### src/rtl/instruction_fetch.sv
// instruction_fetch: PC owner issuing in-order imem word reads, buffering {word, pc} in a credit-limited FIFO for the decoder.
module instruction_fetch #(
  parameter logic [31:0] RESET_PC = 32'h0000_0000,
  parameter int          DEPTH    = 2
) (
  input  logic        clk,
  input  logic        rst,
  output logic        imem_req_valid,
  input  logic        imem_req_ready,
  output logic [31:0] imem_req_addr,
  input  logic        imem_resp_valid,
  input  logic [31:0] imem_resp_data,
  input  logic        redirect_valid,
  input  logic [31:0] redirect_pc,
  output logic        inst_valid,
  input  logic        inst_ready,
  output logic [31:0] instruction,
  output logic [31:0] inst_pc
);
  localparam int CW = $clog2(DEPTH + 1);
  localparam int PW = $clog2(DEPTH);
  localparam logic [CW:0]   CAP  = (CW+1)'(DEPTH);
  localparam logic [PW-1:0] LAST = PW'(DEPTH - 1);
  logic [31:0]   fetch_pc, resp_pc;
  logic [CW-1:0] outstanding, discard, count;
  logic [PW-1:0] rd_ptr, wr_ptr;
  logic [31:0]   word_mem [DEPTH];
  logic [31:0]   pc_mem [DEPTH];
  logic          req_fire, keep, push, pop;
  // Responses return in order, so resp_pc shadows the address of the next kept response.
  always_comb begin
    inst_valid     = count != '0;
    imem_req_valid = !rst && !redirect_valid && ({1'b0, outstanding} + {1'b0, count} < CAP);
    imem_req_addr  = fetch_pc;
    req_fire       = imem_req_valid && imem_req_ready;
    keep           = imem_resp_valid && discard == '0;
    push           = keep && !redirect_valid;
    pop            = inst_valid && inst_ready && !redirect_valid;
    instruction    = inst_valid ? word_mem[rd_ptr] : 32'h0000_0013;
    inst_pc        = inst_valid ? pc_mem[rd_ptr] : '0;
  end
  always_ff @(posedge clk or posedge rst)
    if (rst) begin
      fetch_pc    <= RESET_PC;
      resp_pc     <= RESET_PC;
      outstanding <= '0;
      discard     <= '0;
      count       <= '0;
      rd_ptr      <= '0;
      wr_ptr      <= '0;
    end else if (redirect_valid) begin
      fetch_pc    <= {redirect_pc[31:2], 2'b00};
      resp_pc     <= {redirect_pc[31:2], 2'b00};
      outstanding <= outstanding - CW'(imem_resp_valid);
      discard     <= outstanding - CW'(imem_resp_valid);
      count       <= '0;
      rd_ptr      <= '0;
      wr_ptr      <= '0;
    end else begin
      if (req_fire) fetch_pc <= fetch_pc + 32'd4;
      if (keep) resp_pc <= resp_pc + 32'd4;
      outstanding <= outstanding + CW'(req_fire) - CW'(imem_resp_valid);
      if (imem_resp_valid && discard != '0) discard <= discard - CW'(1);
      count <= count + CW'(push) - CW'(pop);
      if (push) wr_ptr <= wr_ptr == LAST ? '0 : wr_ptr + PW'(1);
      if (pop) rd_ptr <= rd_ptr == LAST ? '0 : rd_ptr + PW'(1);
    end
  always_ff @(posedge clk)
    if (push) begin
      word_mem[wr_ptr] <= imem_resp_data;
      pc_mem[wr_ptr]   <= resp_pc;
    end
endmodule

### config.mk
export PLATFORM = asap7
export DESIGN_NAME = instruction_fetch
export DESIGN_NICKNAME = d
export VERILOG_FILES = /design/src/rtl/instruction_fetch.sv
export SDC_FILE = /design/constraint.sdc
export NUM_CORES = 1
export LEC_CHECK = 0
export ABC_AREA = 1
export BUFFER_PORTS_ARGS = -buffer_cell BUFx2_ASAP7_75t_R
export CORE_MARGIN = 1.2
export CORE_UTILIZATION = 45
export CORNER = TC
export CTS_CLUSTER_SIZE = 20
export DETAILED_ROUTE_END_ITERATION = 10
export HOLD_SLACK_MARGIN = 12.0
export PLACE_DENSITY = 0.67
export SLEW_MARGIN = 0
export SYNTH_ARGS = -nofsm -noshare
export SYNTH_HDL_FRONTEND = slang
export SYNTH_SLANG_ARGS = --single-unit
### constraint.sdc
# times in ps, capacitances in fF
create_clock -name clk -period 780 [get_ports clk]
set_clock_uncertainty 5 [all_clocks]
set_input_delay 39 -clock clk [delete_from_list [all_inputs] [get_ports clk]]
set_output_delay 39 -clock clk [all_outputs]
set_load 5 [all_outputs]
==> impl_metrics.xml, run 1 <==
<?xml version="1.0" encoding="UTF-8"?>
<metrics>
  <group name="pwr">
    <metric name="switching_power" unit="mW">0.4746</metric>
    <metric name="power.combinational.fraction" unit="%">39.2</metric>
    <metric name="sequential_share_of_power" unit="%">42.4</metric>
    <metric name="power_switching_share" unit="%">35.11</metric>
    <metric name="total_leakage_power" unit="nW">140.7</metric>
    <metric name="vdd.ir_drop.worst" unit="mV">2.446</metric>
    <metric name="power.clock.fraction" unit="%">18.4</metric>
    <metric name="power_per_cell_area" unit="nW/µm²">7198</metric>
    <metric name="power_report.internal_total" unit="mW">0.8771</metric>
  </group>
  <group name="final_layout">
    <metric name="postLayoutCoreUtil" unit="%">55.38</metric>
    <metric name="syn_to_final_growth" unit="%">21.43</metric>
    <metric name="post_route_cells_drive_above_1_share" unit="%">40.32</metric>
    <metric name="diodes" unit="">0</metric>
    <metric name="layout.nets" unit="">1602</metric>
    <metric name="finalInstanceArea" unit="µm²">187.8</metric>
  </group>
  <group name="routing">
    <metric name="m4_wirelength" unit="µm">284</metric>
    <metric name="detailedRoute.firstPassIterationCount" unit="">3</metric>
    <metric name="route.detailed.drc" unit="">0</metric>
    <metric name="m3WireLength" unit="µm">1545</metric>
    <metric name="postRouteAntennaNets" unit="">0</metric>
    <metric name="drt-wirelength-per-cell" unit="µm">1.921</metric>
    <metric name="vias_per_cell" unit="">6.645</metric>
    <metric name="dr.first_iter.drc_count" unit="">186</metric>
    <metric name="num_vias" unit="">11170</metric>
    <metric name="wire_length_reported_by_the_detailed_router" unit="µm">3230</metric>
    <metric name="routedLengthm2" unit="µm">1334</metric>
  </group>
  <group name="worst_setup_path">
    <metric name="cp_data_arrival_time" unit="ps">411</metric>
    <metric name="timing.reg2reg.worst_path_depth" unit="">6</metric>
    <metric name="worst-setup-path-type" unit="">reg2out</metric>
    <metric name="required_time_of_the_worst_setup_path" unit="ps">736</metric>
    <metric name="worst-path-max-fanout" unit="">42</metric>
    <metric name="setup.worst_path.start_class" unit="">flop</metric>
    <metric name="r2r_end" unit="">word_mem[0][20]</metric>
    <metric name="rr_startpoint" unit="">discard[0]</metric>
    <metric name="reg2reg_slack" unit="ps">395</metric>
    <metric name="worstSetupEndpointType" unit="">output pin</metric>
  </group>
  <group name="clocking">
    <metric name="numClockSinks" unit="">192</metric>
    <metric name="tritoncts" unit="">built</metric>
    <metric name="worst_skew_pair.late_latency" unit="ps">87</metric>
    <metric name="clk_transition_reported_paths" unit="ps">20</metric>
    <metric name="clock-root-buffer" unit="">BUFx4</metric>
    <metric name="cts-buffers-inserted" unit="">17</metric>
    <metric name="cts.path.max_buffers" unit="">2</metric>
    <metric name="clock_tree.htree_level_count" unit="">4</metric>
  </group>
  <group name="floorplanning">
    <metric name="count_of_boundary_i_o_pins" unit="">168</metric>
    <metric name="floorplan.initialDensity" unit="%">45.61</metric>
    <metric name="floorplan.rows" unit="">68</metric>
    <metric name="core_region_area" unit="µm²">339.1</metric>
    <metric name="die_width" unit="µm">20.94</metric>
    <metric name="die_area" unit="µm²">438.4</metric>
    <metric name="fp.dieH" unit="µm">20.94</metric>
  </group>
  <group name="synthesis">
    <metric name="synth-async-reset-ratio" unit="%">35.42</metric>
    <metric name="synth_seq_area_share" unit="%">40.05</metric>
    <metric name="post_synth_main_area_contributors" unit="">DFFHQNx1 23%, DFFASRHQNx1 17%, NOR2x1 11%</metric>
    <metric name="synth_area" unit="µm²">154.7</metric>
    <metric name="synthesis.area_per_instance" unit="µm²">0.1355</metric>
    <metric name="yosys.cell_count.top_type" unit="">NOR2x1</metric>
    <metric name="synth-main-ff-cell" unit="">DFFHQNx1</metric>
    <metric name="yosys.cell_types.count" unit="">31</metric>
    <metric name="synth_top_cells_by_count" unit="">203 x NOR2x1, 124 x DFFHQNx1, 110 x AO21x2, 110 x AOI21x1, 105 x AO21x1</metric>
    <metric name="synthCells" unit="">1141</metric>
    <metric name="yosys_warnings" unit="">1</metric>
    <metric name="synthDominantCellAreaShare" unit="%">23.38</metric>
    <metric name="post-synth-top-area-cell" unit="">DFFHQNx1</metric>
    <metric name="synth.ff_latch_count" unit="">192</metric>
  </group>
  <group name="sta">
    <metric name="total_neg_setup_slack" unit="ps">0</metric>
    <metric name="report.final.setup_viol" unit="">0</metric>
    <metric name="hold_slack" unit="ps">16.14</metric>
    <metric name="timing.final.crit_share" unit="%">58.28</metric>
    <metric name="layout_min_cycle_time" unit="ps">454.6</metric>
    <metric name="timing_max_transition_violations_final" unit="">0</metric>
    <metric name="max_clock_freq" unit="MHz">2200</metric>
    <metric name="worst-slew-pin-transition" unit="ps">240.7</metric>
    <metric name="rsz0062_at_grt" unit="">false</metric>
    <metric name="worst_slack" unit="ps">325.4</metric>
    <metric name="hold_violations" unit="">0</metric>
    <metric name="max-slew-margin-rel" unit="%">24.78</metric>
  </group>
  <group name="grt">
    <metric name="via_count_of_the_first_global_routing_pass" unit="">10400</metric>
    <metric name="busiest_layer" unit="">M2</metric>
    <metric name="globalRoutem4Util" unit="%">3.039</metric>
    <metric name="grt_first_pass_wirelength" unit="µm">5184</metric>
    <metric name="grt_max_degree" unit="">126</metric>
    <metric name="globalRoutem3Util" unit="%">17.72</metric>
    <metric name="final_global_route_overflow_total" unit="">0</metric>
    <metric name="grt.total_usage" unit="%">9.075</metric>
    <metric name="global_routing_usage_on_m2" unit="%">21.87</metric>
  </group>
  <group name="place">
    <metric name="place_congestion" unit="">0.5474</metric>
    <metric name="dp_hpwl" unit="µm">2159</metric>
    <metric name="preCtsSetupSlack" unit="ps">388.8</metric>
    <metric name="detailed_place.area" unit="µm²">166.8</metric>
    <metric name="io_buffers" unit="">161</metric>
  </group>
  <group name="outcome">
    <metric name="run_status" unit="">finished, final reports clean</metric>
  </group>
  <group name="min_path">
    <metric name="startpoint_of_the_worst_hold_path" unit="">redirect_pc[9]</metric>
    <metric name="hold-path-cell-count" unit="">6</metric>
    <metric name="min_path_type" unit="">in2reg</metric>
    <metric name="worstHoldEndpoint" unit="">imem_req_addr[9]</metric>
  </group>
  <group name="flow_run">
    <metric name="number_of_violations_of_the_max_capacitance_limit" unit="">0</metric>
  </group>
</metrics>
-- timing repair --
item                                   CTS  global route
endpoints found under the hold margin  138             1
gates resized for setup                  0             0
hold buffers                           199             1
setup buffers                            0             0
setup endpoints to repair                0             0
-- routing by layer --
metal	vias up	part of all wire, %
M7	-	0
M6	0	0
M5	2	2.0
M4	77	8.8
M3	481	48
M2	6156	41
M1	4454	-
-- registers in the layout (all words and copies together), names as in the netlist --
register and flops:
imem_req_addr 30, rd_ptr 1, pc_mem 60, wr_ptr 1, word_mem 64, discard 2
count 2, outstanding 2, resp_pc 30
-- how the worst max path moves through the flow --
stage	start	end	slack, ps	depth (start not counted)
CTS	count[0]	instruction[0]	324	6
global placement	redirect_valid	word_mem[1][4]	390	6
global route	count[0]	instruction[0]	304	6
floorplan	imem_req_addr[3]	imem_req_addr[13]	507	7
detailed placement	redirect_valid	word_mem[1][4]	389	6
finish	count[0]	instruction[0]	325	6
-- cells in the final DEF (no fill, tap or decap), types with 2 or more instances in the layout --
cell type / netlist / routed
INVx5: 0 / 2
OAI21x1: 65 / 65
BUFx6f: 31 / 3
NOR2x2: 6 / 6
BUFx2: 31 / 362
INVx1: 80 / 78
BUFx24: 0 / 2
BUFx4f: 0 / 3
NAND3x1: 13 / 13
XOR2x2: 31 / 31
AO21x2: 110 / 110
AOI21x1: 110 / 110
NOR3x1: 3 / 3
TIELOx1: 1 / 4
AO221x1: 6 / 6
AND4x1: 4 / 4
AND2x2: 50 / 50
BUFx3: 4 / 6
AO21x1: 105 / 105
AO31x2: 2 / 2
DFFHQNx1: 124 / 124
OR2x2: 3 / 3
DFFASRHQNx1: 68 / 68
NOR2x1: 203 / 203
TIEHIx1: 1 / 68
CKINVDCx5p33: 0 / 2
BUFx10: 0 / 16
INVx2: 3 / 5
NAND2x2: 5 / 5
NAND2x1: 53 / 53
AND3x1: 17 / 17
OA21x2: 7 / 7
-- cell families (layout without fill, tap and decap cells) --
group | count (synthesis) | after routing | share of synthesized area [%]
AOI/OAI and AO/OA | 406 | 406 | 27.80
xor gates and xnor gates | 31 | 31 | 3.215
buffers and inverters | 151 | 485 | 7.325
DFF | 192 | 192 | 40.05
other | 2 | 72 | 0.05657
and+or+nand+nor | 359 | 359 | 21.55
-- worst max-delay path, stage by stage (launching register included) --
cell and delay [ps]:
DFFASRHQNx1 72, AND2x2 60, BUFx3 71, INVx1 37
OA21x2 29, OAI21x1 9, BUFx2 33
-- power by group through the flow --
stage | clock network (mW) | registers, mW | logic (mW)
after floorplan | 0 | 0.575 | 0.438
after global placement | 0 | 0.582 | 0.483
after detailed placement | 0 | 0.583 | 0.486
after CTS | 0.251 | 0.573 | 0.531
after global routing | 0.260 | 0.581 | 0.557
final | 0.248 | 0.573 | 0.530
-- metrics by stage --
stage          cells  power [mW]
2_1_floorplan   1211       1.013
3_3_place_gp    1449       1.065
3_5_place_dp    1449       1.069
4_1_cts         1680       1.355
5_1_grt         1681       1.398
6_report        1681       1.352
-- final cells by class --
cell class	count	area, µm²
sequential	192	61.94
clock inverter	9	1.793
inverter	83	3.703
clock buffer	23	4.666
tie	72	3.149
tap	136	3.966
timing repair buffer	370	27.28
multi-input combinational	796	81.30
fill	1749	151.3
No activity file was read; power rests on OpenSTA's default activity.
==> run 2: changes to the inputs <==
--- a/config.mk
+++ b/config.mk
@@ -5,7 +5,7 @@
 export SDC_FILE = /design/constraint.sdc
 export NUM_CORES = 1
 export LEC_CHECK = 0
-export ABC_AREA = 1
+export ABC_AREA = 0
 export BUFFER_PORTS_ARGS = -buffer_cell BUFx2_ASAP7_75t_R
 export CORE_MARGIN = 1.2
 export CORE_UTILIZATION = 45
@@ -13,7 +13,7 @@
 export CTS_CLUSTER_SIZE = 20
 export DETAILED_ROUTE_END_ITERATION = 10
 export HOLD_SLACK_MARGIN = 12.0
-export PLACE_DENSITY = 0.67
+export PLACE_DENSITY = 0.7
 export SLEW_MARGIN = 0
 export SYNTH_ARGS = -nofsm -noshare
 export SYNTH_HDL_FRONTEND = slang
==> constraint.sdc (replaced) <==
# times in ps, capacitances in fF
create_clock -name clk -period 408 [get_ports clk]
set_clock_uncertainty 5 [all_clocks]
set_input_delay 20.4 -clock clk [delete_from_list [all_inputs] [get_ports clk]]
set_output_delay 20.4 -clock clk [all_outputs]
set_load 5 [all_outputs]
==> run 2 against run 1 <==
Against the previous run: synthesized cell count decreased by 6.7%; total power up 86%; utilization increased by 3.7 points; area after synthesis shrank 8.8%; global-route usage up 0.24 points; sequential share of layout area rose by 0.84 points; first-iteration DRC count grew 59%; largest cell class unchanged; combinational power up 77%; flip-flop and latch count is the same.
==> impl_metrics.xml, run 2 <==
<?xml version="1.0" encoding="UTF-8"?>
<metrics>
  <group name="pwr">
    <metric name="vdd.ir_drop.worst" unit="mV">4.683</metric>
    <metric name="power_per_cell_area" unit="nW/µm²">13710</metric>
    <metric name="power.clock.fraction" unit="%">20.8</metric>
    <metric name="total_leakage_power" unit="nW">151.1</metric>
    <metric name="power.combinational.fraction" unit="%">37.4</metric>
    <metric name="switching_power" unit="mW">0.8525</metric>
    <metric name="sequential_share_of_power" unit="%">41.7</metric>
    <metric name="power_switching_share" unit="%">33.95</metric>
    <metric name="power_report.internal_total" unit="mW">1.658</metric>
  </group>
  <group name="floorplanning">
    <metric name="core_region_area" unit="µm²">309.9</metric>
    <metric name="die_width" unit="µm">20.10</metric>
    <metric name="fp.dieH" unit="µm">20.10</metric>
    <metric name="floorplan.initialDensity" unit="%">45.50</metric>
    <metric name="count_of_boundary_i_o_pins" unit="">168</metric>
    <metric name="floorplan.rows" unit="">65</metric>
    <metric name="die_area" unit="µm²">404.0</metric>
  </group>
  <group name="sta">
    <metric name="total_neg_setup_slack" unit="ps">0</metric>
    <metric name="max_clock_freq" unit="MHz">2622</metric>
    <metric name="rsz0062_at_grt" unit="">false</metric>
    <metric name="timing.final.crit_share" unit="%">93.47</metric>
    <metric name="layout_min_cycle_time" unit="ps">381.4</metric>
    <metric name="hold_violations" unit="">0</metric>
    <metric name="timing_max_transition_violations_final" unit="">0</metric>
    <metric name="hold_slack" unit="ps">16.06</metric>
    <metric name="worst-slew-pin-transition" unit="ps">206.7</metric>
    <metric name="max-slew-margin-rel" unit="%">35.40</metric>
    <metric name="report.final.setup_viol" unit="">0</metric>
    <metric name="worst_slack" unit="ps">26.64</metric>
  </group>
  <group name="grt">
    <metric name="grt_first_pass_wirelength" unit="µm">5001</metric>
    <metric name="grt_max_degree" unit="">96</metric>
    <metric name="grt.total_usage" unit="%">9.316</metric>
    <metric name="final_global_route_overflow_total" unit="">0</metric>
    <metric name="via_count_of_the_first_global_routing_pass" unit="">10220</metric>
  </group>
  <group name="clocking">
    <metric name="cts-buffers-inserted" unit="">17</metric>
    <metric name="gates_resized_cts_repair" unit="">0</metric>
    <metric name="clk_transition_reported_paths" unit="ps">20</metric>
    <metric name="worst_skew_pair.late_latency" unit="ps">87</metric>
    <metric name="clock-root-buffer" unit="">BUFx4</metric>
    <metric name="clock_tree.htree_level_count" unit="">4</metric>
    <metric name="cts.path.max_buffers" unit="">2</metric>
    <metric name="numClockSinks" unit="">192</metric>
    <metric name="tritoncts" unit="">built</metric>
  </group>
  <group name="synthesis">
    <metric name="synth-main-ff-cell" unit="">DFFHQNx1</metric>
    <metric name="yosys.cell_types.count" unit="">34</metric>
    <metric name="post-synth-top-area-cell" unit="">DFFHQNx1</metric>
    <metric name="synthCells" unit="">1065</metric>
    <metric name="synthDominantCellAreaShare" unit="%">25.65</metric>
    <metric name="synth_top_cells_by_count" unit="">130 x AO21x1, 124 x DFFHQNx1, 108 x NAND2x1, 104 x INVx1, 82 x AND2x2</metric>
    <metric name="synth-async-reset-ratio" unit="%">35.42</metric>
    <metric name="synthesis.area_per_instance" unit="µm²">0.1324</metric>
    <metric name="yosys.cell_count.top_type" unit="">AO21x1</metric>
    <metric name="post_synth_main_area_contributors" unit="">DFFHQNx1 26%, DFFASRHQNx1 18%, AO21x1 8.1%</metric>
    <metric name="synth_seq_area_share" unit="%">43.93</metric>
    <metric name="synth_area" unit="µm²">141.0</metric>
    <metric name="synth.ff_latch_count" unit="">192</metric>
    <metric name="yosys_warnings" unit="">1</metric>
  </group>
  <group name="final_layout">
    <metric name="fillers" unit="">1535</metric>
    <metric name="mostFrequentLayoutCells" unit="">428 x BUFx2, 130 x AO21x1, 124 x DFFHQNx1</metric>
    <metric name="post_route_cells_drive_above_1_share" unit="%">46.49</metric>
    <metric name="largest_register_ff_count" unit="">64</metric>
    <metric name="largest_register" unit="">word_mem</metric>
    <metric name="diodes" unit="">0</metric>
    <metric name="mostFrequentLayoutCell" unit="">BUFx2</metric>
    <metric name="layout.nets" unit="">1595</metric>
    <metric name="syn_to_final_growth" unit="%">29.90</metric>
    <metric name="reg_top3" unit="">word_mem (64), pc_mem (60)</metric>
  </group>
  <group name="min_path">
    <metric name="min_path_type" unit="">in2reg</metric>
  </group>
  <group name="place">
    <metric name="io_buffers" unit="">161</metric>
    <metric name="dp_hpwl" unit="µm">1996</metric>
    <metric name="place_congestion" unit="">0.5515</metric>
    <metric name="preCtsSetupSlack" unit="ps">50.10</metric>
  </group>
  <group name="worst_setup_path">
    <metric name="reg2reg_slack" unit="ps">27</metric>
    <metric name="worst-path-max-fanout" unit="">15</metric>
    <metric name="setup.worst_path.start_class" unit="">flop</metric>
    <metric name="cp_data_arrival_time" unit="ps">456</metric>
    <metric name="worst-setup-path-type" unit="">reg2reg</metric>
    <metric name="required_time_of_the_worst_setup_path" unit="ps">483</metric>
    <metric name="worstSetupEndpointType" unit="">flop</metric>
  </group>
  <group name="routing">
    <metric name="dr.first_iter.drc_count" unit="">295</metric>
    <metric name="route.detailed.drc" unit="">0</metric>
    <metric name="detailedRoute.firstPassIterationCount" unit="">4</metric>
    <metric name="vias_per_cell" unit="">6.714</metric>
    <metric name="postRouteAntennaNets" unit="">0</metric>
    <metric name="wire_length_reported_by_the_detailed_router" unit="µm">3128</metric>
    <metric name="drt-wirelength-per-cell" unit="µm">1.875</metric>
    <metric name="num_vias" unit="">11200</metric>
  </group>
  <group name="outcome">
    <metric name="run_status" unit="">finished, final reports clean</metric>
  </group>
  <group name="flow_run">
    <metric name="number_of_violations_of_the_max_capacitance_limit" unit="">0</metric>
  </group>
</metrics>
## run 2: critical path: stages, from the launching register on
cell         delay (ps)
DFFASRHQNx1          77
OR5x1                74
OR4x1                82
OR4x1                59
AND3x1               22
AO221x1              30
BUFx2                20
## run 2: through the flow
stage | std cells | instance area, µm² | total power [mW] | util [%]
2_1_floorplan | 1135 | 144.1 | 1.757 | -
3_3_place_gp | 1369 | 156.1 | 1.899 | 50.37
3_5_place_dp | 1369 | 156.1 | 1.908 | 50.37
4_1_cts | 1667 | 183.1 | 2.514 | 59.07
5_1_grt | 1668 | 183.1 | 2.592 | 59.10
6_report | 1668 | 183.1 | 2.511 | 59.10
## run 2: cell type report
cell class	instances	area (µm²)	share of cell area, %
clock inverter	10	2.347	1.282
sequential	192	61.94	33.82
inverter	104	4.564	2.492
tie	72	3.149	1.720
timing repair buffer	451	33.68	18.39
tap	130	3.791	2.070
multi-input combinational	687	68.44	37.37
clock buffer	22	5.234	2.858
## run 2: power groups by stage
stage / clock network (mW) / registers [mW] / logic (mW)
2_1_floorplan: 0 / 1.04 / 0.715
3_3_place_gp: 0 / 1.07 / 0.834
3_5_place_dp: 0 / 1.07 / 0.840
4_1_cts: 0.527 / 1.05 / 0.938
5_1_grt: 0.542 / 1.06 / 0.988
6_report: 0.523 / 1.05 / 0.940
## run 2: timing repair
action,in CTS,in global routing
hold endpoints to repair,172,1
hold buffers,266,1
setup buffers,0,0
## run 2: final timing paths
| check | start | to | cells past startpoint |
|---|---|---|---|
| max | imem_req_addr[5] | imem_req_addr[20] | 6 |
| min | redirect_pc[19] | resp_pc[19] | 6 |
| max reg2reg | imem_req_addr[5] | imem_req_addr[20] | 6 |
| min reg2reg | pc_mem[0][24] | pc_mem[0][24] | 1 |
| max in group asynchronous | rst | rd_ptr | 7 |
| min in group asynchronous | rst | resp_pc[8] | 6 |
## run 2: logic make-up (layout without fill, tap and decap cells)
logic type | Yosys count | after routing | synth area share (%)
and+or+nand+nor | 353 | 353 | 22.80
other | 2 | 72 | 0.06205
xor gates and xnor gates | 28 | 28 | 3.185
AOI/OAI and AO/OA | 306 | 306 | 22.55
buffers and inverters | 184 | 587 | 7.466
DFF | 192 | 192 | 43.93
## run 2: layer usage
metal | wire (µm) | vias to the layer above | GRT usage (%) | part of all wire (%)
M7 | 0 | - | 0 | 0
M1 | - | 4444 | - | -
M2 | 1195 | 5974 | 22.00 | 38
M3 | 1514 | 686 | 18.61 | 48
M5 | 88 | 0 | 2.184 | 2.8
M4 | 329 | 95 | 2.622 | 11
M6 | 0 | 0 | 0 | 0
==> run 3: changes to the inputs <==
--- a/config.mk
+++ b/config.mk
@@ -5,7 +5,7 @@
 export SDC_FILE = /design/constraint.sdc
 export NUM_CORES = 1
 export LEC_CHECK = 0
-export ABC_AREA = 0
+export ABC_AREA = 1
 export BUFFER_PORTS_ARGS = -buffer_cell BUFx2_ASAP7_75t_R
 export CORE_MARGIN = 1.2
 export CORE_UTILIZATION = 45
@@ -13,7 +13,7 @@
 export CTS_CLUSTER_SIZE = 20
 export DETAILED_ROUTE_END_ITERATION = 10
 export HOLD_SLACK_MARGIN = 12.0
-export PLACE_DENSITY = 0.7
+export PLACE_DENSITY = 0.69
 export SLEW_MARGIN = 0
 export SYNTH_ARGS = -nofsm -noshare
 export SYNTH_HDL_FRONTEND = slang
==> run 3 against run 2 <==
Against the previous run: cell count rose by 6.4%; routed wire length rose by 9.4%; critical path depth decreased by 2; cell area is 6.6% higher; clock power up 2%; combinational power up 11%; fmax rose by 0.29%; sequential power grew 5%; register-to-register slack improved by 19 ps; count of clock-buffer cells in the layout increased by 3; largest power group unchanged.
==> impl_metrics.xml, run 3 (synthesized netlist as in run 1, its figures left out) <==
<?xml version="1.0" encoding="UTF-8"?>
<metrics>
  <group name="sta">
    <metric name="rsz0062_at_grt" unit="">false</metric>
    <metric name="report.final.setup_viol" unit="">0</metric>
    <metric name="worst-slew-pin-transition" unit="ps">203.4</metric>
    <metric name="total_neg_setup_slack" unit="ps">0</metric>
    <metric name="timing.final.crit_share" unit="%">93.20</metric>
    <metric name="timing_max_transition_violations_final" unit="">0</metric>
    <metric name="max_clock_freq" unit="MHz">2630</metric>
    <metric name="hold_slack" unit="ps">13.79</metric>
    <metric name="layout_min_cycle_time" unit="ps">380.3</metric>
    <metric name="hold_violations" unit="">0</metric>
    <metric name="max-slew-margin-rel" unit="%">36.43</metric>
  </group>
  <group name="worst_setup_path">
    <metric name="worst-path-max-fanout" unit="">63</metric>
    <metric name="critPathMaxStageDelay" unit="ps">67</metric>
    <metric name="reg2reg_slack" unit="ps">46</metric>
    <metric name="setup.worst_path.start_class" unit="">flop</metric>
    <metric name="crit_path_end" unit="">instruction[1]</metric>
    <metric name="timing.reg2reg.worst_path_depth" unit="">7</metric>
    <metric name="rr_startpoint" unit="">discard[0]</metric>
    <metric name="critPathSlowestCell" unit="">DFFASRHQNx1</metric>
    <metric name="cp_data_arrival_time" unit="ps">355</metric>
    <metric name="r2r_end" unit="">word_mem[0][29]</metric>
    <metric name="cells_traversed_along_the_worst_timing_path" unit="">BUFx6f &gt; OA21x2 &gt; OAI21x1 &gt; BUFx2</metric>
    <metric name="required_time_of_the_worst_setup_path" unit="ps">383</metric>
    <metric name="timing.critical_path.from" unit="">rd_ptr</metric>
    <metric name="worst-setup-path-type" unit="">reg2out</metric>
    <metric name="worstSetupEndpointType" unit="">output pin</metric>
  </group>
  <group name="grt">
    <metric name="final_global_route_overflow_total" unit="">0</metric>
    <metric name="grt_max_degree" unit="">100</metric>
    <metric name="via_count_of_the_first_global_routing_pass" unit="">11090</metric>
    <metric name="grt.total_usage" unit="%">9.658</metric>
    <metric name="grt_first_pass_wirelength" unit="µm">5513</metric>
  </group>
  <group name="routing">
    <metric name="wire_length_reported_by_the_detailed_router" unit="µm">3422</metric>
    <metric name="num_vias" unit="">11670</metric>
    <metric name="vias_per_cell" unit="">6.578</metric>
    <metric name="route.detailed.drc" unit="">0</metric>
    <metric name="dr.first_iter.drc_count" unit="">185</metric>
    <metric name="drt-wirelength-per-cell" unit="µm">1.929</metric>
    <metric name="postRouteAntennaNets" unit="">0</metric>
    <metric name="detailedRoute.firstPassIterationCount" unit="">4</metric>
  </group>
  <group name="place">
    <metric name="io_buffers" unit="">161</metric>
    <metric name="place.detailed.instances" unit="">1457</metric>
    <metric name="dp_hpwl" unit="µm">2294</metric>
    <metric name="place_congestion" unit="">0.5671</metric>
  </group>
  <group name="floorplanning">
    <metric name="count_of_boundary_i_o_pins" unit="">168</metric>
    <metric name="die_area" unit="µm²">438.4</metric>
    <metric name="floorplan.initialDensity" unit="%">45.61</metric>
    <metric name="core_region_area" unit="µm²">339.1</metric>
    <metric name="fp.dieH" unit="µm">20.94</metric>
    <metric name="die_width" unit="µm">20.94</metric>
    <metric name="floorplan.rows" unit="">68</metric>
  </group>
  <group name="pwr">
    <metric name="vdd.ir_drop.worst" unit="mV">5.228</metric>
    <metric name="power_per_cell_area" unit="nW/µm²">13680</metric>
    <metric name="totalPowerFinal" unit="mW">2.671</metric>
    <metric name="total_leakage_power" unit="nW">150.7</metric>
  </group>
  <group name="clocking">
    <metric name="clock-root-buffer" unit="">BUFx4</metric>
    <metric name="worst_skew_pair.late_latency" unit="ps">89</metric>
    <metric name="cts.path.max_buffers" unit="">2</metric>
    <metric name="clock_tree.htree_level_count" unit="">4</metric>
    <metric name="cts-buffers-inserted" unit="">17</metric>
    <metric name="postCtsSetupRepairBufs" unit="">0</metric>
    <metric name="clk_transition_reported_paths" unit="ps">21</metric>
    <metric name="numClockSinks" unit="">192</metric>
    <metric name="tritoncts" unit="">built</metric>
  </group>
  <group name="final_layout">
    <metric name="mostFrequentLayoutCell" unit="">BUFx2</metric>
    <metric name="layout.nets" unit="">1695</metric>
    <metric name="largest_register" unit="">word_mem</metric>
    <metric name="finish.cell_count_without_fillers" unit="">1774</metric>
    <metric name="reg_top3" unit="">word_mem (64), pc_mem (60)</metric>
    <metric name="largest_register_ff_count" unit="">64</metric>
    <metric name="diodes" unit="">0</metric>
    <metric name="postLayoutCoreUtil" unit="%">57.59</metric>
    <metric name="fillers" unit="">1758</metric>
    <metric name="post_route_cells_drive_above_1_share" unit="%">43.71</metric>
    <metric name="mostFrequentLayoutCells" unit="">447 x BUFx2, 203 x NOR2x1, 124 x DFFHQNx1</metric>
    <metric name="syn_to_final_growth" unit="%">26.27</metric>
  </group>
  <group name="outcome">
    <metric name="run_status" unit="">finished, final reports clean</metric>
  </group>
  <group name="min_path">
    <metric name="min_path_type" unit="">in2reg</metric>
    <metric name="hold-path-cell-count" unit="">7</metric>
  </group>
  <group name="flow_run">
    <metric name="number_of_violations_of_the_max_capacitance_limit" unit="">0</metric>
  </group>
</metrics>
-- run 3: changes by cell type in the layout (fill, tap and decap cells not counted), moves of 34 or more --
cell,before,now
AO21x2,0,110
AOI21x1,33,110
NOR2x1,48,203
OA211x2,62,1
OA21x2,41,7
NAND2x1,108,53
OAI21x1,18,65
-- run 3: layer usage --
| metal | vias to the layer above | global-route usage (%) | wire [µm] |
|---|---|---|---|
| M7 | - | 0 | 0 |
| M6 | 0 | 0 | 0 |
| M5 | 0 | 2.108 | 76 |
| M4 | 78 | 3.119 | 350 |
| M3 | 626 | 19.23 | 1625 |
| M2 | 6325 | 22.66 | 1370 |
| M1 | 4640 | - | - |
-- run 3: report_power, final --
part | internal (mW) | total [mW] | switching (mW)
clock network | 0.318 | 0.534 | 0.216
logic | 0.531 | 1.04 | 0.507
registers | 0.913 | 1.10 | 0.186
total | 1.76 | 2.67 | 0.909
-- run 3: cell type report --
class / instances / area, µm² / share of cell area [%]
Inverter: 83 / 3.703 / 1.897
Multi-Input combinational cell: 796 / 81.36 / 41.66
Sequential cell: 192 / 61.94 / 31.72
Timing Repair Buffer: 463 / 34.41 / 17.62
Tap cell: 136 / 3.966 / 2.031
Clock inverter: 7 / 0.8019 / 0.4107
Tie cell: 72 / 3.149 / 1.613
Clock buffer: 25 / 5.949 / 3.046
-- run 3: worst min-delay path by stage --
stage / start / endpoint / slack [ps]
after floorplan: imem_resp_data[0] / word_mem[0][0] / 24
final: redirect_pc[6] / imem_req_addr[6] / 14
after global routing: redirect_pc[6] / imem_req_addr[6] / 12
after detailed placement: imem_resp_data[31] / word_mem[1][31] / 42
after global placement: imem_resp_data[2] / word_mem[0][2] / 42
after CTS: redirect_pc[18] / imem_req_addr[18] / 12
-- run 3: repair_timing --
item / CTS / global route
hold buffers: 283 / 2
setup endpoints to repair: 0 / 22
resized for setup: 0 / 1
endpoints found under the hold margin: 169 / 2
-- run 3: worst max-delay path, delay by kind of cell, from the launching register on --
family,cells,cell delay [ps]
buffers and inverters,2,85
AO/OA/AOI/OAI,2,65
flip-flops,1,67
-- run 3: through the flow --
stage	instance area, µm²	setup slack, ps
5_1_grt	195.3	15.34
2_1_floorplan	157.7	135.3
3_5_place_dp	167.7	98.85
6_report	195.3	27.74
4_1_cts	195.1	1.826
3_3_place_gp	167.7	102.6
